File: src/rtl/spi_slave_tx_if.sv
// Bus bundle for spi_slave_tx: local write port, host link inputs and status outputs.
interface spi_slave_tx_if #(
    parameter int DATA_WIDTH = 8,
    parameter int BYTE_STORE = 20
);
    localparam int CW = $clog2(BYTE_STORE + 1);

    logic                  load_iv;
    logic [DATA_WIDTH-1:0] load_id;
    logic                  clr_flags;
    logic                  clk_in;
    logic                  sel_in;
    logic [DATA_WIDTH-1:0] data_out;
    logic [CW-1:0]         fifo_count;
    logic                  full;
    logic                  empty;
    logic                  overflow;
    logic                  underrun;
    logic                  tx_done;

    modport slave (
        input  load_iv, load_id, clr_flags, clk_in, sel_in,
        output data_out, fifo_count, full, empty, overflow, underrun, tx_done
    );

    modport master (
        output load_iv, load_id, clr_flags, clk_in, sel_in,
        input  data_out, fifo_count, full, empty, overflow, underrun, tx_done
    );
endinterface

File: src/rtl/spi_slave_tx.sv
// Slave-side transmitter: FIFO fed by load_iv, head presented on data_out, one pop per clk_in rise.
// States: IDLE | deselected, data_out held 0 ;  ACTIVE | selected, FIFO head (or fill) on data_out
module spi_slave_tx #(
    parameter int                    DATA_WIDTH = 8,
    parameter int                    BYTE_STORE = 20,
    parameter logic [DATA_WIDTH-1:0] FILL_BYTE  = DATA_WIDTH'(8'hFF)
) (
    input  logic          clk,
    input  logic          rst,
    spi_slave_tx_if.slave bus
);
    localparam int CW = $clog2(BYTE_STORE + 1);
    localparam int PW = (BYTE_STORE > 1) ? $clog2(BYTE_STORE) : 1;

    typedef enum logic {IDLE, ACTIVE} state_t;

    state_t                state_q, state_d;
    logic                  clk_q, sel_q;
    logic [PW-1:0]         wr_ptr_q, wr_ptr_d, rd_ptr_q, rd_ptr_d;
    logic [CW-1:0]         count_q, count_d;
    logic [DATA_WIDTH-1:0] mem_q [BYTE_STORE];
    logic [DATA_WIDTH-1:0] data_out_q, data_out_d, head_next;
    logic                  overflow_q, overflow_d;
    logic                  underrun_q, underrun_d;
    logic                  tx_done_q, tx_done_d;
    logic                  sel_fall, sel_rise, clk_rise;
    logic                  is_full, is_empty, consume, pop, push;

    function automatic logic [PW-1:0] ptr_inc(input logic [PW-1:0] p);
        return (p == PW'(BYTE_STORE - 1)) ? '0 : p + 1'b1;
    endfunction

    assign sel_fall = sel_q & ~bus.sel_in;
    assign sel_rise = ~sel_q & bus.sel_in;
    assign clk_rise = ~clk_q & bus.clk_in;

    assign is_full  = (count_q == CW'(BYTE_STORE));
    assign is_empty = (count_q == '0);
    // A deselect edge wins over a coincident link clock edge.
    assign consume  = (state_q == ACTIVE) & clk_rise & ~sel_rise;
    assign pop      = consume & ~is_empty;
    assign push     = bus.load_iv & (~is_full | pop);

    always_comb begin
        wr_ptr_d = push ? ptr_inc(wr_ptr_q) : wr_ptr_q;
        rd_ptr_d = pop ? ptr_inc(rd_ptr_q) : rd_ptr_q;
        count_d  = count_q;
        if (push && !pop) begin
            count_d = count_q + 1'b1;
        end else if (pop && !push) begin
            count_d = count_q - 1'b1;
        end
        // Head after this cycle's update; a byte landing in the head slot bypasses the array.
        head_next = (push && (wr_ptr_q == rd_ptr_d)) ? bus.load_id : mem_q[rd_ptr_d];

        overflow_d = (bus.load_iv & is_full & ~pop) | (overflow_q & ~bus.clr_flags);
        underrun_d = (consume & is_empty) | (underrun_q & ~bus.clr_flags);
    end

    always_comb begin
        state_d    = state_q;
        data_out_d = data_out_q;
        tx_done_d  = 1'b0;
        case (state_q)
            IDLE: begin
                data_out_d = '0;
                if (sel_fall) begin
                    state_d    = ACTIVE;
                    data_out_d = (count_d == '0) ? FILL_BYTE : head_next;
                end
            end
            ACTIVE: begin
                if (sel_rise) begin
                    state_d    = IDLE;
                    data_out_d = '0;
                    tx_done_d  = 1'b1;
                end else begin
                    data_out_d = (count_d == '0) ? FILL_BYTE : head_next;
                end
            end
            default: state_d = IDLE;
        endcase
    end

    always_ff @(posedge clk or posedge rst) begin
        if (rst) begin
            state_q    <= IDLE;
            clk_q      <= 1'b0;
            sel_q      <= 1'b1;
            wr_ptr_q   <= '0;
            rd_ptr_q   <= '0;
            count_q    <= '0;
            data_out_q <= '0;
            overflow_q <= 1'b0;
            underrun_q <= 1'b0;
            tx_done_q  <= 1'b0;
        end else begin
            state_q    <= state_d;
            clk_q      <= bus.clk_in;
            sel_q      <= bus.sel_in;
            wr_ptr_q   <= wr_ptr_d;
            rd_ptr_q   <= rd_ptr_d;
            count_q    <= count_d;
            data_out_q <= data_out_d;
            overflow_q <= overflow_d;
            underrun_q <= underrun_d;
            tx_done_q  <= tx_done_d;
        end
    end

    always_ff @(posedge clk) begin
        if (push) begin
            mem_q[wr_ptr_q] <= bus.load_id;
        end
    end

    assign bus.data_out   = data_out_q;
    assign bus.fifo_count = count_q;
    assign bus.full       = is_full;
    assign bus.empty      = is_empty;
    assign bus.overflow   = overflow_q;
    assign bus.underrun   = underrun_q;
    assign bus.tx_done    = tx_done_q;
endmodule
File: src/flat_wrapper.sv
// flat-port wrapper written by rule: the top's interface ports become plain ports
module spi_slave_tx_flat 
#(
    parameter int                    DATA_WIDTH = 8,
    parameter int                    BYTE_STORE = 20,
    parameter logic [DATA_WIDTH-1:0] FILL_BYTE  = DATA_WIDTH'(8'hFF)
)
  (clk, rst, bus_load_iv, bus_load_id, bus_clr_flags, bus_clk_in, bus_sel_in, bus_data_out, bus_fifo_count, bus_full, bus_empty, bus_overflow, bus_underrun, bus_tx_done);
  spi_slave_tx_if #(.DATA_WIDTH(DATA_WIDTH), .BYTE_STORE(BYTE_STORE)) bus_i ();
  input  logic clk;
  input  logic rst;
  input wire logic [$bits(bus_i.load_iv)-1:0] bus_load_iv;
  input wire logic [$bits(bus_i.load_id)-1:0] bus_load_id;
  input wire logic [$bits(bus_i.clr_flags)-1:0] bus_clr_flags;
  input wire logic [$bits(bus_i.clk_in)-1:0] bus_clk_in;
  input wire logic [$bits(bus_i.sel_in)-1:0] bus_sel_in;
  output wire logic [$bits(bus_i.data_out)-1:0] bus_data_out;
  output wire logic [$bits(bus_i.fifo_count)-1:0] bus_fifo_count;
  output wire logic [$bits(bus_i.full)-1:0] bus_full;
  output wire logic [$bits(bus_i.empty)-1:0] bus_empty;
  output wire logic [$bits(bus_i.overflow)-1:0] bus_overflow;
  output wire logic [$bits(bus_i.underrun)-1:0] bus_underrun;
  output wire logic [$bits(bus_i.tx_done)-1:0] bus_tx_done;
  assign bus_i.load_iv = bus_load_iv;
  assign bus_i.load_id = bus_load_id;
  assign bus_i.clr_flags = bus_clr_flags;
  assign bus_i.clk_in = bus_clk_in;
  assign bus_i.sel_in = bus_sel_in;
  assign bus_data_out = bus_i.data_out;
  assign bus_fifo_count = bus_i.fifo_count;
  assign bus_full = bus_i.full;
  assign bus_empty = bus_i.empty;
  assign bus_overflow = bus_i.overflow;
  assign bus_underrun = bus_i.underrun;
  assign bus_tx_done = bus_i.tx_done;
  spi_slave_tx #(.DATA_WIDTH(DATA_WIDTH), .BYTE_STORE(BYTE_STORE), .FILL_BYTE(FILL_BYTE)) u_core (.clk(clk), .rst(rst), .bus(bus_i));
endmodule
File: config.mk
export PLATFORM = asap7
export DESIGN_NAME = spi_slave_tx_flat
export DESIGN_NICKNAME = d
export VERILOG_FILES = /design/src/rtl/spi_slave_tx_if.sv /design/src/rtl/spi_slave_tx.sv /design/src/flat_wrapper.sv
export SDC_FILE = /design/constraint.sdc
export NUM_CORES = 1
export LEC_CHECK = 0
export BUFFER_PORTS_ARGS = -buffer_cell BUFx4_ASAP7_75t_R
export CAP_MARGIN = 20
export CORE_AREA = 1.5 1.5 20.7 17.1
export CORNER = WC
export DETAILED_ROUTE_END_ITERATION = 10
export DIE_AREA = 0 0 22.2 18.6
export PLACE_DENSITY = 0.68
export SYNTH_ARGS = -nofsm -noshare
export SYNTH_HDL_FRONTEND = slang
export SYNTH_SLANG_ARGS = --single-unit
export TNS_END_PERCENT = 10
File: constraint.sdc
# times in ps, capacitances in fF
create_clock -name clk -period 770 [get_ports clk]
set_input_delay 77 -clock clk [delete_from_list [all_inputs] [get_ports clk]]
set_output_delay 77 -clock clk [all_outputs]
set_load 2 [all_outputs]
File: asap7_excerpts/config.mk
# From asap7/config.mk (excerpt)
# A value set with ?= is a default, which the design's own settings replace.
export DONT_USE_CELLS          = *x1p*_ASAP7* *xp*_ASAP7*
export DONT_USE_CELLS          += SDF* ICG*
export MIN_ROUTING_LAYER       ?= M2
export MIN_CLK_ROUTING_LAYER   ?= M4
export MAX_ROUTING_LAYER       ?= M7
File: asap7_excerpts/tech.lef
# From asap7/lef/asap7_tech_1x_201209.lef (excerpt)
LAYER M2
  TYPE ROUTING ;
  DIRECTION HORIZONTAL ;
  WIDTH 0.018 ;
  PITCH 0.045 0.036 ;
END M2
LAYER M3
  TYPE ROUTING ;
  DIRECTION VERTICAL ;
  PITCH 0.036 ;
  WIDTH 0.018 ;
END M3
LAYER M4
  TYPE ROUTING ;
  DIRECTION HORIZONTAL ;
  PITCH 0.048 ;
  WIDTH 0.024 ;
END M4
LAYER M5
  TYPE ROUTING ;
  DIRECTION VERTICAL ;
  PITCH 0.048 ;
  WIDTH 0.024 ;
END M5
LAYER M6
  TYPE ROUTING ;
  DIRECTION HORIZONTAL ;
  PITCH 0.064 ;
  WIDTH 0.032 ;
END M6
LAYER M7
  TYPE ROUTING ;
  DIRECTION VERTICAL ;
  PITCH 0.064 ;
  WIDTH 0.032 ;
  TYPE ROUTING ;
  DIRECTION VERTICAL ;
END M7
# From asap7/lef/asap7sc7p5t_28_R_1x_220121a.lef (excerpt)
SITE asap7sc7p5t
  CLASS CORE ;
  SIZE 0.054 BY 0.270 ;
END asap7sc7p5t
File: asap7_excerpts/setRC.tcl
# From asap7/setRC.tcl (excerpt)
# Resistance in kohm and capacitance in fF, per um of wire. Final timing uses extracted values instead.
set_layer_rc -layer M2 -resistance 4.62311E-02 -capacitance 1.84542E-01
set_layer_rc -layer M3 -resistance 3.63251E-02 -capacitance 1.53955E-01
set_layer_rc -layer M4 -resistance 2.03083E-02 -capacitance 1.89434E-01
set_layer_rc -layer M5 -resistance 1.93005E-02 -capacitance 1.71593E-01
set_layer_rc -layer M6 -resistance 1.18619E-02 -capacitance 1.76146E-01
set_layer_rc -layer M7 -resistance 1.25311E-02 -capacitance 1.47030E-01
set_wire_rc -signal -resistance 3.23151E-02 -capacitance 1.73323E-01
set_wire_rc -clock -resistance 5.13971E-02 -capacitance 1.44549E-01
File: asap7_excerpts/cells.lib
/* Parts of the Liberty data used for synthesis and timing (excerpt, values as in the source).
   Cells: for some kinds of gate, the type with the most instances after synthesis (run 1). Some
   cells of the worst setup path after layout (run 1) are included. Delay tables are given for some
   arcs of that path, cut to the rows and columns near its slews and loads. Where several tables fit
   an arc's edges, the slowest sets its delay; tables that set no delay on this path are left out.
   All files have the units and conditions of the first. Everything else is left out. */
/* asap7/lib/NLDM/asap7sc7p5t_AO_RVT_SS_nldm_211120.lib.gz */
library (asap7sc7p5t_AO_RVT_SS_nldm_211120) {
  delay_model : table_lookup;
  capacitive_load_unit (1,ff);
  leakage_power_unit : "1pW";
  time_unit : "1ps";
  voltage_unit : "1V";
  nom_temperature : 100;
  nom_voltage : 0.63;
  operating_conditions (PVT_0P63V_100C) {
    process : 1;
    temperature : 100;
    voltage : 0.63;
  }
  lu_table_template (delay_template_7x7_x1) {
    variable_1 : input_net_transition;
    variable_2 : total_output_net_capacitance;
  }
  cell (AO21x1_ASAP7_75t_R) {
    area : 0.08748;
    leakage_power () {
      value : 1595.57;
    }
    pin (Y) {
      direction : output;
      function : "(A1 * A2) + (B)";
    }
    pin (A1) {
      direction : input;
      capacitance : 0.514506;
    }
    pin (A2) {
      direction : input;
      capacitance : 0.528252;
    }
    pin (B) {
      direction : input;
      capacitance : 0.529141;
    }
  }
  cell (AO221x1_ASAP7_75t_R) {
    area : 0.1458;
    pin (Y) {
      direction : output;
      function : "(A1 * A2) + (B1 * B2) + (C)";
      timing () {
        related_pin : "B1";
        timing_sense : positive_unate;
        timing_type : combinational;
        when : "(A1 * !A2 * B2 * !C)";
        cell_rise (delay_template_7x7_x1) {
          index_1 ("20, 40");
          index_2 ("0.72, 1.44, 2.88");
          values ( \
            "38.0224, 43.8871, 54.1213", \
            "44.6973, 50.5483, 60.7578" \
          );
        }
      }
    }
    pin (A1) {
      direction : input;
      capacitance : 0.437155;
    }
    pin (A2) {
      direction : input;
      capacitance : 0.404668;
    }
    pin (B1) {
      direction : input;
      capacitance : 0.483656;
    }
    pin (B2) {
      direction : input;
      capacitance : 0.451061;
    }
    pin (C) {
      direction : input;
      capacitance : 0.447895;
    }
  }
}
/* asap7/lib/NLDM/asap7sc7p5t_INVBUF_RVT_SS_nldm_220122.lib.gz */
library (asap7sc7p5t_INVBUF_RVT_SS_nldm_211120) {
  cell (BUFx2_ASAP7_75t_R) {
    area : 0.0729;
    leakage_power () {
      value : 1885.9;
    }
    pin (Y) {
      direction : output;
      function : "A";
    }
    pin (A) {
      direction : input;
      capacitance : 0.5065;
    }
  }
}
/* asap7/lib/NLDM/asap7sc7p5t_OA_RVT_SS_nldm_211120.lib.gz */
library (asap7sc7p5t_OA_RVT_SS_nldm_211120) {
  lu_table_template (delay_template_7x7_x1) {
    variable_1 : input_net_transition;
    variable_2 : total_output_net_capacitance;
  }
  cell (OA21x2_ASAP7_75t_R) {
    area : 0.10206;
    pin (Y) {
      direction : output;
      function : "(A1 * B) + (A2 * B)";
      timing () {
        related_pin : "B";
        timing_sense : positive_unate;
        timing_type : combinational;
        when : "(A1 * !A2)";
        cell_rise (delay_template_7x7_x1) {
          index_1 ("20, 40, 80");
          index_2 ("1.44, 2.88");
          values ( \
            "35.238, 41.0318", \
            "40.1875, 45.9779", \
            "48.4416, 54.4008" \
          );
        }
      }
    }
    pin (A1) {
      direction : input;
      capacitance : 0.513005;
    }
    pin (A2) {
      direction : input;
      capacitance : 0.542924;
    }
    pin (B) {
      direction : input;
      capacitance : 0.531608;
    }
  }
}
/* asap7/lib/NLDM/asap7sc7p5t_SEQ_RVT_SS_nldm_220123.lib */
library (asap7sc7p5t_SEQ_RVT_SS_nldm_220123) {
  cell (DFFHQNx1_ASAP7_75t_R) {
    area : 0.2916;
    leakage_power () {
      value : 3148.24;
    }
    pin (QN) {
      direction : output;
      function : "IQN";
    }
    pin (CLK) {
      direction : input;
      capacitance : 0.446638;
    }
    pin (D) {
      direction : input;
      capacitance : 0.524726;
    }
    ff (IQN,IQNN) {
      clocked_on : "CLK";
      next_state : "!D";
    }
  }
}
/* asap7/lib/NLDM/asap7sc7p5t_SIMPLE_RVT_SS_nldm_211120.lib.gz */
library (asap7sc7p5t_SIMPLE_RVT_SS_nldm_211120) {
  lu_table_template (delay_template_7x7_x1) {
    variable_1 : input_net_transition;
    variable_2 : total_output_net_capacitance;
  }
  cell (AND5x2_ASAP7_75t_R) {
    area : 0.2916;
    pin (Y) {
      direction : output;
      function : "(A * B * C * D * E)";
      timing () {
        related_pin : "E";
        timing_sense : positive_unate;
        timing_type : combinational;
        cell_fall (delay_template_7x7_x1) {
          index_1 ("40, 80");
          index_2 ("5.76, 11.52");
          values ( \
            "66.7315, 81.8753", \
            "80.6855, 95.8884" \
          );
        }
      }
    }
    pin (A) {
      direction : input;
      capacitance : 0.930814;
    }
    pin (B) {
      direction : input;
      capacitance : 0.885103;
    }
    pin (C) {
      direction : input;
      capacitance : 0.912315;
    }
    pin (D) {
      direction : input;
      capacitance : 0.881985;
    }
    pin (E) {
      direction : input;
      capacitance : 0.86807;
    }
  }
  cell (NAND2x1_ASAP7_75t_R) {
    area : 0.08748;
    leakage_power () {
      value : 1019.9;
    }
    pin (Y) {
      direction : output;
      function : "(!A) + (!B)";
    }
    pin (A) {
      direction : input;
      capacitance : 0.924899;
    }
    pin (B) {
      direction : input;
      capacitance : 0.924444;
    }
  }
  cell (NOR2x1_ASAP7_75t_R) {
    area : 0.08748;
    leakage_power () {
      value : 1352.53;
    }
    pin (Y) {
      direction : output;
      function : "(!A * !B)";
    }
    pin (A) {
      direction : input;
      capacitance : 0.940205;
    }
    pin (B) {
      direction : input;
      capacitance : 0.955654;
    }
  }
  cell (NOR3x1_ASAP7_75t_R) {
    area : 0.16038;
    pin (Y) {
      direction : output;
      function : "(!A * !B * !C)";
      timing () {
        related_pin : "C";
        timing_sense : negative_unate;
        timing_type : combinational;
        cell_rise (delay_template_7x7_x1) {
          index_1 ("10, 20, 40, 80");
          index_2 ("2.88, 5.76");
          values ( \
            "33.2645, 51.721", \
            "35.8702, 54.3567", \
            "40.1419, 58.655", \
            "46.3672, 66.1259" \
          );
        }
      }
    }
    pin (A) {
      direction : input;
      capacitance : 1.23665;
    }
    pin (B) {
      direction : input;
      capacitance : 1.19875;
    }
    pin (C) {
      direction : input;
      capacitance : 1.15363;
    }
  }
  cell (XNOR2x2_ASAP7_75t_R) {
    area : 0.16038;
    pin (Y) {
      direction : output;
      function : "(A * B) + (!A * !B)";
      timing () {
        related_pin : "B";
        timing_sense : negative_unate;
        timing_type : combinational;
        when : "!A";
        cell_fall (delay_template_7x7_x1) {
          index_1 ("80, 160, 320");
          index_2 ("2.88, 5.76");
          values ( \
            "74.6678, 83.7015", \
            "86.3606, 95.3609", \
            "103.203, 112.251" \
          );
        }
      }
    }
    pin (A) {
      direction : input;
      capacitance : 0.902191;
    }
    pin (B) {
      direction : input;
      capacitance : 0.858791;
    }
  }
}
---- Word level (Yosys, flattened, before mapping) ----
Memory sizes are Yosys's and may differ from the RTL's.
Cells that the tools add are included.
word-level totals
  memory bits (read-only) ................. 0
  RAM bits ................................ 160
  output and inout bits ................... 18
  memories ................................ 1
  latch bits .............................. 0
  bits in registers ....................... 29
memory list
  name          words  bits a word  read ports  clocked after Yosys merged registers in  write ports  RTL line            RTL
  u_core.mem_q  20     8            1           0                                        1            spi_slave_tx.sv:21  logic [DATA_WIDTH-1:0] mem_q [BYTE_STORE];
operators by class
  bitwise operators ....................... 24
  $add $sub $neg .......................... 4
  $lt $le $gt $ge ......................... 0
  reduce and logical (&&, ||, !) cells .... 7
  muxes and demuxes ....................... 17
  equality and inequality tests ........... 4
  divide/modulo/power cells ............... 0
  multiply operators ...................... 0
  shift-type cells ........................ 0
operators by type and width
  cell                 number
  $mux 8               4
  $mux 5               5
  $pmux 8 s2           1
  $add 5x1->5 const B  3
  $eq 5x5->1 const B   3
  $and 1x1->1          12
  $logic_not 5->1      2
  $not 1->1            9
  $mux 1               6
  $eq 5x5->1           1
  $sub 5x1->5 const B  1
  $logic_and 1x1->1    3
  $or 1x1->1           3
  $logic_not 1->1      2
  $pmux 1 s2           1

---- Logic depth before layout (Yosys ltp) ----
Gate-level depths: netlist (run 1).
  depth after elaboration ................. 15
  mapped depth ............................ 12

---- Worst setup path after synthesis (run 1) ----
No wires, ideal clock.
  kind .................................... flip-flop to flip-flop
  from .................................... register u_core.count_q[0], in the netlist u_core.bus.fifo_count[0]
  to ...................................... register u_core.data_out_q[4], in the netlist u_core.bus.data_out[4]
  setup time .............................. 13.0 ps
  period minus slack after synthesis ...... 602.2 ps
  setup slack ............................. 167.8 ps
  cell stages (with the launch flop) ...... 11
  arrival ................................. 589.2 ps
  path through ............................ DFFASRHQNx1 > AND5x2 > OR4x2 > XNOR2x1 > INVx1 > OA211x2 > BUFx3 > AO33x2 > AOI221x1 > AOI221x1 > AO221x1
between the ends
  longest elaborated chain between the ends .. 13
  elaborated cells on any way between the ends .. 25
  classes of those cells .................. add/sub (2); eq/ne (2); mux (8); bitwise (5); reduce/logical (7); memory (1)
ends and longest elaborated chain
  item                                                                  RTL line                                RTL
  start, declared                                                       spi_slave_tx.sv:20                      logic [CW-1:0] count_q, count_d;
  start signal, assigned                                                spi_slave_tx.sv:103                     count_q <= count_d;
  $logic_not 5->1 *                                                     spi_slave_tx.sv:38                      assign is_empty = (count_q == '0);
  via bus_empty                                                         flat_wrapper.sv:20                      output wire logic [$bits(bus_i.empty)-1:0] bus_empty;
  $not 1->1 *                                                           spi_slave_tx.sv:41                      assign pop = consume & ~is_empty;
  $and 1x1->1 *                                                         spi_slave_tx.sv:41
  parallel branches: the longest is 7 deep, another holds $mem_v2 20x8  --
  $mux 8 *                                                              spi_slave_tx.sv:69, spi_slave_tx.sv:78
  $mux 8 (on tied branches)                                             spi_slave_tx.sv:73, spi_slave_tx.sv:67
  $pmux 8 s2 *                                                          spi_slave_tx.sv:64                      case (state_q)
  via u_core.data_out_d[4]                                              spi_slave_tx.sv:22                      logic [DATA_WIDTH-1:0] data_out_q, data_out_d, head_next;
  end signal, assigned                                                  spi_slave_tx.sv:104                     data_out_q <= data_out_d;
  end, declared                                                         spi_slave_tx.sv:22
Mark *: on every way through the listed nets, which the timed path passes.
A chain may end at the register's enable or synchronous reset.

---- Final worst setup path (run 1) ----
  from .................................... register u_core.count_q[0], in the netlist u_core.bus.fifo_count[0]
  to ...................................... register u_core.data_out_q[4], in the netlist u_core.bus.data_out[4]
between the ends
  longest elaborated chain between the ends .. 13
  elaborated cells on any way between the ends .. 25
  classes of those cells .................. add/sub (2); eq/ne (2); mux (8); bitwise (5); reduce/logical (7); memory (1)
ends and longest elaborated chain
  item                                                                   RTL line
  parallel branches: the longest is 10 deep, another holds $mem_v2 20x8  --
  $mux 8 *                                                               spi_slave_tx.sv:69, spi_slave_tx.sv:78
  $mux 8 (on tied branches)                                              spi_slave_tx.sv:73, spi_slave_tx.sv:67
  $pmux 8 s2 *                                                           spi_slave_tx.sv:64
  via u_core.data_out_d[4]                                               spi_slave_tx.sv:22
Marks and branches as above.

---- The excerpt's cells in the synthesized netlist (run 1) ----
instances and area
  cell type                      number  total area (um2)
  AO21x1                         179     15.659
  NOR2x1                         174     15.222
  DFFHQNx1                       160     46.656
  NAND2x1                        70      6.124
  BUFx2                          62      4.520
  XNOR2x2                        11      1.764
  AO221x1                        8       1.166
  OA21x2                         7       0.714
  AND5x2                         1       0.292
  NOR3x1                         1       0.160
  types not in the excerpt (30)  298     39.045
  all cells                      971     131.322

---- Cell delays on the worst setup path of the routed design (run 1) ----
With extracted wires. A load is pins plus wire; the timer also models wire resistance, so a delay can differ from the table's value at that load.
start of the path
  kind .................................... flip-flop to flip-flop
  launch clock arrival .................... 126.2 ps
arcs
  cell type    pins       edge in and out  wire delay to the input (ps)  slew at the input (ps)  fanout  load (fF)  cell delay (ps)  arrival at the output (ps)
  DFFASRHQNx1  CLK to QN  rise to fall     0.0                           26.7                    6       4.23       121.2            247.4
  AND5x2       E to Y     fall to fall     0.2                           75.4                    6       4.11       74.6             322.2
  NOR3x1       C to Y     fall to rise     0.3                           30.4                    6       4.57       48.6             371.1
  XNOR2x2      B to Y     rise to fall     0.8                           85.3                    2       3.36       76.9             448.8
  BUFx6f       A to Y     fall to fall     0.1                           29.4                    74      77.51      56.5             505.3
  NAND2x1      B to Y     fall to rise     76.5                          270.0                   1       0.59       49.2             631.1
  OA21x2       B to Y     rise to rise     0.0                           59.1                    1       1.51       44.3             675.4
  AOI221x1     A2 to Y    rise to fall     0.3                           28.8                    1       0.90       29.3             705.0
  AOI221x1     B1 to Y    fall to rise     0.0                           59.6                    1       0.53       27.2             732.3
  AO221x1      B1 to Y    rise to rise     0.0                           36.1                    1       0.61       42.5             774.7
at the end point
  arrival ................................. 774.8 ps
  required time ........................... 864.5 ps
  setup slack ............................. 89.8 ps

==> flow_metrics.env, run 1 <==
export IMPL_status="completed"
export IMPL_ys_flop_type="DFFHQNx1"
export IMPL_grt_pass1_vias=7245
export IMPL_grt_pass1_wl_mm=4.175
export IMPL_finalWeightedCongestion=0.5823
export IMPL_drcViolationCount=0
export IMPL_path_class="flip-flop to flip-flop"
export IMPL_setup_tns_ps=0
export IMPL_die_h_um=18.60
export IMPL_cp_arrival_ps=775
export IMPL_diodes=0
export IMPL_hold_viol_final=0
export IMPL_relSlewSlack_pct=2.723
export IMPL_core_area_um2=295.0
export IMPL_multi_input_area_um2=66.22
export IMPL_synthToLayoutAreaGrowth_pct=8.005
export IMPL_cts_root_buf="BUFx4"
export IMPL_avgSynthCellArea_um2=0.1352
export IMPL_fin_crit_ps=680.2
export IMPL_cts_resized_gates=0
export IMPL_clk_latency_ps=128
export IMPL_total_power_mw=1.347
export IMPL_dp_hpwl_mm=1.796
export IMPL_finalNetCount=999
export IMPL_portBuffers=31
export IMPL_via_per_inst=7.792
export IMPL_critPathMaxFanout=74
export IMPL_rsz0062_at_grt="no"
export IMPL_irDropWorstVdd_mv=3.385
export IMPL_path_clk_slew_ps=27
export IMPL_drtAntennaViolNets=0
export IMPL_rows=57
export IMPL_cts_tree="built"
export IMPL_drt_wl_total_mm=2.749
export IMPL_dieWidth_um=22.20
export IMPL_power_density_nw_per_um2=9494
export IMPL_top_level_ports=32
export IMPL_grtUsageTotal_pct=8.083
export IMPL_cts_sinks=189
export IMPL_critPathLaunchType="flip-flop"
export IMPL_async_flop_share_pct=15.34
export IMPL_drv_slew=0
export IMPL_end_kind="flip-flop"
export IMPL_hold_ws_ps=8.626
export IMPL_synth_area_um2=131.3
export IMPL_detail_route_first_pass_iterations=5
export IMPL_gr_total_overflow=0
export IMPL_drive_gt1_share_pct=18.04
export IMPL_nFillCells=1399
export IMPL_cp_required_ps=865
export IMPL_p_leak_nw=1435
export IMPL_ys_types=40
export IMPL_regArea_um2=57.65
export IMPL_maxCapViolations=0
export IMPL_fin_skew_ps=9.162
export IMPL_htree_levels=4
export IMPL_num_vias=8665
export IMPL_syn_inst=971
export IMPL_final_period_utilization_pct=88.34
export IMPL_tightest_slew_ps=311.3
export IMPL_drt_iter0_drc=217
export IMPL_fmax_mhz=1470
export IMPL_start_util_pct=44.51
export IMPL_clock_path_buffers=2
export IMPL_ys_ff_latch=189
export IMPL_hold_class="primary input to async pin"
export IMPL_finalSetupViolCount=0
export IMPL_grt_max_degree=75
export IMPL_detail_route_wl_per_cell_um=2.472
export IMPL_cts_buffers=17
export IMPL_yosysSeqAreaShare_pct=43.90
export IMPL_dieArea_um2=412.9
export IMPL_yosys_warnings=1
critical path: stages (launching register included):
cell	delay, ps
DFFASRHQNx1	121
AND5x2	75
NOR3x1	49
XNOR2x2	77
BUFx6f	56
NAND2x1	49
OA21x2	44
AOI221x1	29
AOI221x1	27
AO221x1	42
layer usage:
metal	wire (µm)	global-route usage, %	up-vias
M7	0	0	-
M5	17	1.017	0
M3	1160	13.53	517
M4	287	2.643	19
M2	1283	22.72	4824
M1	-	-	3305
M6	0	0	0
logic make-up (layout without fill, tap and decap cells):
| family | count (synthesis) | in the layout | share of synthesized area [%] |
|---|---|---|---|
| AO/OA/AOI/OAI | 279 | 279 | 22.94 |
| XOR/XNOR | 14 | 14 | 1.732 |
| buffers and inverters | 109 | 108 | 5.640 |
| flip-flops | 189 | 189 | 43.90 |
| other | 1 | 29 | 0.03331 |
| AND/OR/NAND/NOR | 379 | 379 | 25.76 |
state kept, by name, summed over array words and instances (netlist names), 5 cells and up:
| register | count |
|---|---|
| u_core.bus.fifo_count | 5 |
| u_core.bus.data_out | 8 |
| u_core.rd_ptr_q | 5 |
| u_core.mem_q | 160 |
| u_core.wr_ptr_q | 5 |
what timing repair did:
| item | 4_1_cts | 5_1_grt |
|---|---|---|
| setup buffers | 0 | 0 |
| endpoints found under the hold margin | 6 | 1 |
| setup endpoints to repair | 0 | 0 |
| hold buffers | 5 | 1 |
worst paths after layout:
check	from	to	slack, ps	depth (start not counted)
max	u_core.bus.fifo_count[0]$_DFF_PP0_	u_core.bus.data_out[4]$_DFF_PP0_	90	9
min reg2reg	u_core.state_q$_DFF_PP0_	u_core.bus.tx_done$_DFF_PP0_	84	1
max reg2reg	u_core.bus.fifo_count[0]$_DFF_PP0_	u_core.bus.data_out[4]$_DFF_PP0_	90	9
min	rst	u_core.bus.overflow$_DFF_PP0_	9	2
max in group asynchronous	rst	u_core.sel_q$_DFF_PP1_	662	2
min in group clk	bus_clr_flags	u_core.bus.overflow$_DFF_PP0_	15	4
final cells by class:
cell class              instances  share of cell area [%]
clock buffers                  25                   4.389
clock inverters                 7                  0.9868
inverters                      32                   1.038
multi-input cells             672                   46.69
flip-flops and latches        189                   40.65
well taps                     114                   2.344
tie cells                      29                  0.8943
repair buffers                 44                   3.012
cells in the final DEF (no fill, tap or decap), types with 16 or more instances in the layout:
cell type    count
AOI221x1        24
DFFHQNx1       160
BUFx4           32
AO33x2          16
TIEHIx1         29
DFFASRHQNx1     29
NAND2x1         70
INVx1           29
NOR2x1         174
OR3x1           35
AOI21x1         33
AO21x1         179
BUFx10          16
AND3x1          18
AND2x2          54
report_power, final:
part           internal (mW)  switching, mW  total, mW
registers              0.440          0.103      0.543
logic                  0.293          0.278      0.571
clock network          0.141         0.0902      0.232
total                  0.874          0.471       1.35
per-stage QoR:
step | util (%) | cells | cell area [µm²] | setup WS [ps]
6_report | 48.08 | 1112 | 141.8 | 89.77
3_3_place_gp | 45.34 | 1074 | 133.8 | 112.0
5_1_grt | 48.08 | 1112 | 141.8 | 65.69
4_1_cts | 48.05 | 1111 | 141.8 | 103.0
2_1_floorplan | - | 999 | 132.5 | 167.8
3_5_place_dp | 45.34 | 1074 | 133.8 | 108.2
Yosys cell counts (all sizes together) (13+ instances only):
| cell | count | area share, % |
|---|---|---|
| XNOR2 | 13 | 1.6 |
| OR3 | 35 | 2.3 |
| AO21 | 179 | 12 |
| BUF | 77 | 4.5 |
| AOI21 | 33 | 2.9 |
| AOI221 | 24 | 3.7 |
| NAND2 | 70 | 4.7 |
| AO33 | 16 | 1.8 |
| AND3 | 18 | 1.2 |
| INV | 32 | 1.1 |
| DFFASRHQN | 29 | 8.4 |
| DFFHQN | 160 | 36 |
| AND2 | 54 | 3.6 |
| NOR2 | 175 | 12 |
| AND4 | 13 | 1.0 |
(Power assumes the default switching activity.)
==> inputs of run 2 (changes only) <==
==> constraint.sdc (replaced) <==
# times in ps, capacitances in fF
create_clock -name clk -period 790 [get_ports clk]
set_input_delay 79 -clock clk [delete_from_list [all_inputs] [get_ports clk]]
set_output_delay 79 -clock clk [all_outputs]
set_load 2 [all_outputs]
==> flow_metrics.env, run 2 (synthesis results as in run 1) <==
export IMPL_rsz0062_at_grt="no"
export IMPL_finalWeightedCongestion=0.5778
export IMPL_slowest_stage="DFFASRHQNx1"
export IMPL_finalSetupViolCount=0
export IMPL_cts_sinks=189
export IMPL_detail_route_first_pass_iterations=4
export IMPL_pwr_share_clk_pct=16.5
export IMPL_p_sw_mw=0.4556
export IMPL_core_area_um2=295.0
export IMPL_synthToLayoutAreaGrowth_pct=7.561
export IMPL_via_per_inst=7.796
export IMPL_diodes=0
export IMPL_fmax_mhz=1437
export IMPL_drtAntennaViolNets=0
export IMPL_use_m4_pct=2.190
export IMPL_slowest_delay_ps=121
export IMPL_cp_arrival_ps=813
export IMPL_critPathBufInv=1
export IMPL_finalNetCount=998
export IMPL_final_common_cell="AO21x1"
export IMPL_cts_resized_gates=0
export IMPL_top_usage_layer="M2"
export IMPL_cts_buffers=17
export IMPL_cts_tree="built"
export IMPL_dieWidth_um=22.20
export IMPL_drt_iter0_drc=156
export IMPL_final_cells=1111
export IMPL_final_cell_mix="179 x AO21x1, 174 x NOR2x1, 160 x DFFHQNx1"
export IMPL_drt_wl_total_mm=2.697
export IMPL_drcViolationCount=0
export IMPL_portBuffers=31
export IMPL_crit_chain="AND5x2 > OR4x2 > XNOR2x1 > INVx1 > OA211x2 > AO33x2 > AOI221x1 > AOI221x1 > AO221x1"
export IMPL_htree_levels=4
export IMPL_path_class="flip-flop to flip-flop"
export IMPL_status="completed"
export IMPL_regArea_um2=57.65
export IMPL_cts_root_buf="BUFx4"
export IMPL_critPathTopFamily="compound AO/OA/AOI/OAI gates"
export IMPL_drv_slew=0
export IMPL_grtUsageTotal_pct=7.924
export IMPL_grt_pass1_wl_mm=4.077
export IMPL_multi_input_area_um2=66.22
export IMPL_tightest_slew_ps=263.3
export IMPL_regMostFlops="u_core.mem_q"
export IMPL_hold_viol_final=0
export IMPL_maxCapViolations=0
export IMPL_internal_power_mw=0.8377
export IMPL_end_kind="flip-flop"
export IMPL_relSlewSlack_pct=17.72
export IMPL_grt_util_m3_pct=13.23
export IMPL_p_leak_nw=1422
export IMPL_drive_gt1_share_pct=17.95
export IMPL_fin_skew_ps=9.345
export IMPL_path_clk_slew_ps=29
export IMPL_dp_cells=1072
export IMPL_cp_common_cell="AOI221x1"
export IMPL_swShare_pct=35.19
export IMPL_grt_max_degree=75
export IMPL_final_period_utilization_pct=88.07
export IMPL_dp_hpwl_mm=1.764
export IMPL_power_density_nw_per_um2=9166
export IMPL_cp_required_ps=907
export IMPL_irDropWorstVdd_mv=2.557
export IMPL_dieArea_um2=412.9
export IMPL_hold_class="primary input to async pin"
export IMPL_start_util_pct=44.51
export IMPL_setup_tns_ps=0
export IMPL_num_vias=8661
export IMPL_rows=57
export IMPL_p_comb_share_pct=42.8
export IMPL_detail_route_wl_per_cell_um=2.428
export IMPL_cts_setup_buffers=0
export IMPL_clk_latency_ps=130
export IMPL_largest_reg_flops=160
export IMPL_die_h_um=18.60
export IMPL_gr_total_overflow=0
export IMPL_critPathLaunchType="flip-flop"
export IMPL_fin_crit_ps=695.8
export IMPL_nFillCells=1386
export IMPL_pwr_share_seq_pct=40.8
export IMPL_grt_use_m2_pct=22.13
export IMPL_clock_path_buffers=2
export IMPL_top_level_ports=32
export IMPL_critPathMaxFanout=16
export IMPL_grt_pass1_vias=7287
## run 2: cell types whose count changed in the layout (fill, tap and decap cells not counted), sizes merged
cell  delta
INV      +1
BUF      -2
## run 2: timing repair
item,4_1_cts,5_1_grt
hold endpoints to repair,6,1
hold buffers,6,1
endpoints found under the setup margin,0,0
## run 2: worst paths after layout
kind                                                         start                                to  slack [ps]  cells past startpoint
worst max register to register  u_core.bus.fifo_count[0]$_DFF_PP0_  u_core.bus.data_out[2]$_DFF_PP0_          94                      9
min in group clk                                     bus_clr_flags     u_core.bus.overflow$_DFF_PP0_          14                      4
worst max-delay path            u_core.bus.fifo_count[0]$_DFF_PP0_  u_core.bus.data_out[2]$_DFF_PP0_          94                      9
worst min-delay path                                           rst     u_core.bus.overflow$_DFF_PP0_           7                      2
worst min register to register            u_core.state_q$_DFF_PP0_      u_core.bus.tx_done$_DFF_PP0_          84                      1
max in group asynchronous                                      rst            u_core.sel_q$_DFF_PP1_         683                      2
## run 2: power by group through the flow
stage                     registers, mW  clock network, mW  logic, mW
final                             0.528              0.213      0.554
after global routing              0.535              0.221      0.582
after CTS                         0.527              0.215      0.553
after detailed placement          0.534                  0      0.550
after global placement            0.535                  0      0.546
after floorplan                   0.516                  0      0.495
## run 2: per-stage QoR
| stage | area [µm²] | setup WS, ps | power (mW) | utilization, % | hold slack [ps] |
|---|---|---|---|---|---|
| after global placement | 133.7 | 111.3 | 1.082 | 45.30 | 83.73 |
| final | 141.3 | 94.24 | 1.295 | 47.88 | 7.148 |
| after CTS | 141.2 | 97.03 | 1.295 | 47.85 | 0.3082 |
| after detailed placement | 133.7 | 101.1 | 1.084 | 45.30 | 84.90 |
| after global routing | 141.3 | 69.97 | 1.338 | 47.88 | 7.437 |
| after floorplan | 132.5 | 187.8 | 1.011 | - | 60.14 |
## run 2: routing by layer
metal	routed length (µm)	up-vias	share of wire, %
M7	0	-	0
M6	0	0	0
M5	39	0	1.4
M4	280	42	10
M3	1123	523	42
M2	1254	4792	46
M1	-	3304	-
## run 2: layout make-up
cell class	count	area share, %
multi-input cells	672	46.88
clock buffers	24	3.964
flip-flops and latches	189	40.81
repair buffers	43	2.993
tie cells	29	0.8980
well taps	114	2.353
inverters	32	1.043
clock inverters	8	1.053
==> inputs of run 3 (changes only) <==
==> constraint.sdc (replaced) <==
# times in ps, capacitances in fF
create_clock -name clk -period 780 [get_ports clk]
set_input_delay 78 -clock clk [delete_from_list [all_inputs] [get_ports clk]]
set_output_delay 78 -clock clk [all_outputs]
set_load 2 [all_outputs]
==> flow_metrics.env, run 3 (synthesis results as in run 1) <==
export IMPL_grt_pass1_wl_mm=4.078
export IMPL_detail_route_first_pass_iterations=4
export IMPL_cts_buffers=17
export IMPL_design_area_um2=140.8
export IMPL_cts_tree="built"
export IMPL_dieWidth_um=22.20
export IMPL_reg2reg_from="u_core.bus.fifo_count[0]$_DFF_PP0_"
export IMPL_relSlewSlack_pct=-0.9840
export IMPL_fin_crit_ps=718.2
export IMPL_drtAntennaViolNets=0
export IMPL_setup_tns_ps=0
export IMPL_postPlaceCellArea_um2=133.7
export IMPL_dr_wl_m4_um=266
export IMPL_reg2reg_depth=9
export IMPL_power_density_nw_per_um2=9147
export IMPL_regMostFlops="u_core.mem_q"
export IMPL_cp_common_cell="AOI221x1"
export IMPL_finalNetCount=997
export IMPL_end_kind="flip-flop"
export IMPL_grt_max_degree=75
export IMPL_final_util_pct=47.73
export IMPL_drv_slew=17
export IMPL_drt_iter0_drc=201
export IMPL_die_h_um=18.60
export IMPL_grtUsageTotal_pct=7.916
export IMPL_clock_path_buffers=2
export IMPL_violations="max-slew violations"
export IMPL_finalWeightedCongestion=0.5844
export IMPL_core_area_um2=295.0
export IMPL_drive_gt1_share_pct=17.87
export IMPL_critPathTopFamily="simple AND/OR/NAND/NOR gates"
export IMPL_synthToLayoutAreaGrowth_pct=7.228
export IMPL_portBuffers=31
export IMPL_dieArea_um2=412.9
export IMPL_final_common_cell="AO21x1"
export IMPL_hold_viol_final=0
export IMPL_num_vias=8645
export IMPL_start_util_pct=44.51
export IMPL_final_cell_mix="179 x AO21x1, 174 x NOR2x1, 160 x DFFHQNx1"
export IMPL_maxCapViolations=0
export IMPL_diodes=0
export IMPL_via_per_inst=7.788
export IMPL_detail_route_wl_per_cell_um=2.427
export IMPL_path_clk_slew_ps=28
export IMPL_drt_wl_total_mm=2.694
export IMPL_irDropWorstVdd_mv=3.057
export IMPL_p_leak_nw=1395
export IMPL_dr_wl_m3_mm=1.112
export IMPL_critPathLaunchType="flip-flop"
export IMPL_hold_class="primary input to async pin"
export IMPL_finalSetupViolCount=0
export IMPL_grt_pass1_vias=7155
export IMPL_gr_total_overflow=0
export IMPL_critPathMaxFanout=74
export IMPL_cp_required_ps=875
export IMPL_clk_latency_ps=129
export IMPL_final_period_utilization_pct=92.08
export IMPL_status="finished with violations"
export IMPL_crit_chain="AND5x2 > NOR3x1 > XNOR2x2 > BUFx6f > NAND2x1 > OA21x2 > AOI221x1 > AOI221x1 > AO221x1"
export IMPL_rrSetupSlack_ps=62
export IMPL_wl_m2_mm=1.273
export IMPL_dp_hpwl_mm=1.761
export IMPL_fin_skew_ps=9.895
export IMPL_htree_levels=4
export IMPL_critPathBufInv=1
export IMPL_cts_sinks=189
export IMPL_cp_arrival_ps=813
export IMPL_rsz0062_at_grt="no"
export IMPL_largest_reg_flops=160
export IMPL_rows=57
export IMPL_tightest_slew_ps=323.1
export IMPL_top_level_ports=32
export IMPL_drcViolationCount=0
export IMPL_slowest_stage="DFFASRHQNx1"
export IMPL_slowest_delay_ps=123
export IMPL_cts_root_buf="BUFx4"
export IMPL_r2r_end="u_core.bus.data_out[4]$_DFF_PP0_"
export IMPL_fmax_mhz=1392
export IMPL_path_class="flip-flop to flip-flop"
export IMPL_cts_setup_buffers=0
export IMPL_total_power_mw=1.288
[run 3: cell count changes in the layout (fill, tap and decap cells not counted), sizes merged]
cell	before	now
BUF	67	62
CKINVDC	3	6
INV	37	38
[run 3: worst max-delay path by stage]
stage	start	to	slack [ps]	cells past startpoint
3_3_place_gp	u_core.bus.fifo_count[0]$_DFF_PP0_	u_core.bus.data_out[2]$_DFF_PP0_	113	9
4_1_cts	u_core.bus.fifo_count[0]$_DFF_PP0_	u_core.bus.data_out[2]$_DFF_PP0_	103	9
5_1_grt	u_core.bus.fifo_count[0]$_DFF_PP0_	u_core.bus.data_out[4]$_DFF_PP0_	64	9
6_report	u_core.bus.fifo_count[0]$_DFF_PP0_	u_core.bus.data_out[4]$_DFF_PP0_	62	9
3_5_place_dp	u_core.bus.fifo_count[0]$_DFF_PP0_	u_core.bus.data_out[2]$_DFF_PP0_	110	9
2_1_floorplan	u_core.bus.fifo_count[0]$_DFF_PP0_	u_core.bus.data_out[4]$_DFF_PP0_	178	10
[run 3: timing repair]
action | CTS | global route
hold endpoints to repair | 6 | 1
hold buffers | 5 | 1
gates resized for setup | 0 | 0
[run 3: layout make-up]
| cell class | instances | area (µm²) |
|---|---|---|
| Clock buffer | 20 | 4.039 |
| Clock inverter | 12 | 2.654 |
| Fill cell | 1404 | 154.2 |
| Inverter | 32 | 1.473 |
| Multi-Input combinational cell | 672 | 66.22 |
| Sequential cell | 189 | 57.65 |
| Tap cell | 114 | 3.324 |
| Tie cell | 29 | 1.268 |
| Timing Repair Buffer | 42 | 4.184 |
[run 3: worst register-to-register path: stages, from the launching register on]
cell and delay (ps):
DFFASRHQNx1 123, AND5x2 76, NOR3x1 51, XNOR2x2 79, BUFx6f 59, NAND2x1 136
OA21x2 45, AOI221x1 29, AOI221x1 40, AO221x1 49
[run 3: power breakdown]
part           switching (mW)  internal (mW)
Combinational           0.276          0.289
Sequential              0.101          0.434
Clock                  0.0933         0.0938
[run 3: routing by layer]
layer  vias up  share of wire, %  GRT usage [%]
M7           -                 0              0
M6           0                 0              0
M5           0               1.5          1.545
M4          30               9.9          1.954
M3         504                41          12.85
M2        4808                47          22.83
M1        3303                 -              -
[run 3: metrics by stage]
step                std cells  hold WS (ps)  setup WS, ps
floorplan                 999         59.14         177.8
global placement         1072         84.36         113.2
detailed placement       1072         84.94         109.8
CTS                      1109         1.127         103.3
global route             1110         5.202         64.30
finish                   1110         8.728         61.79
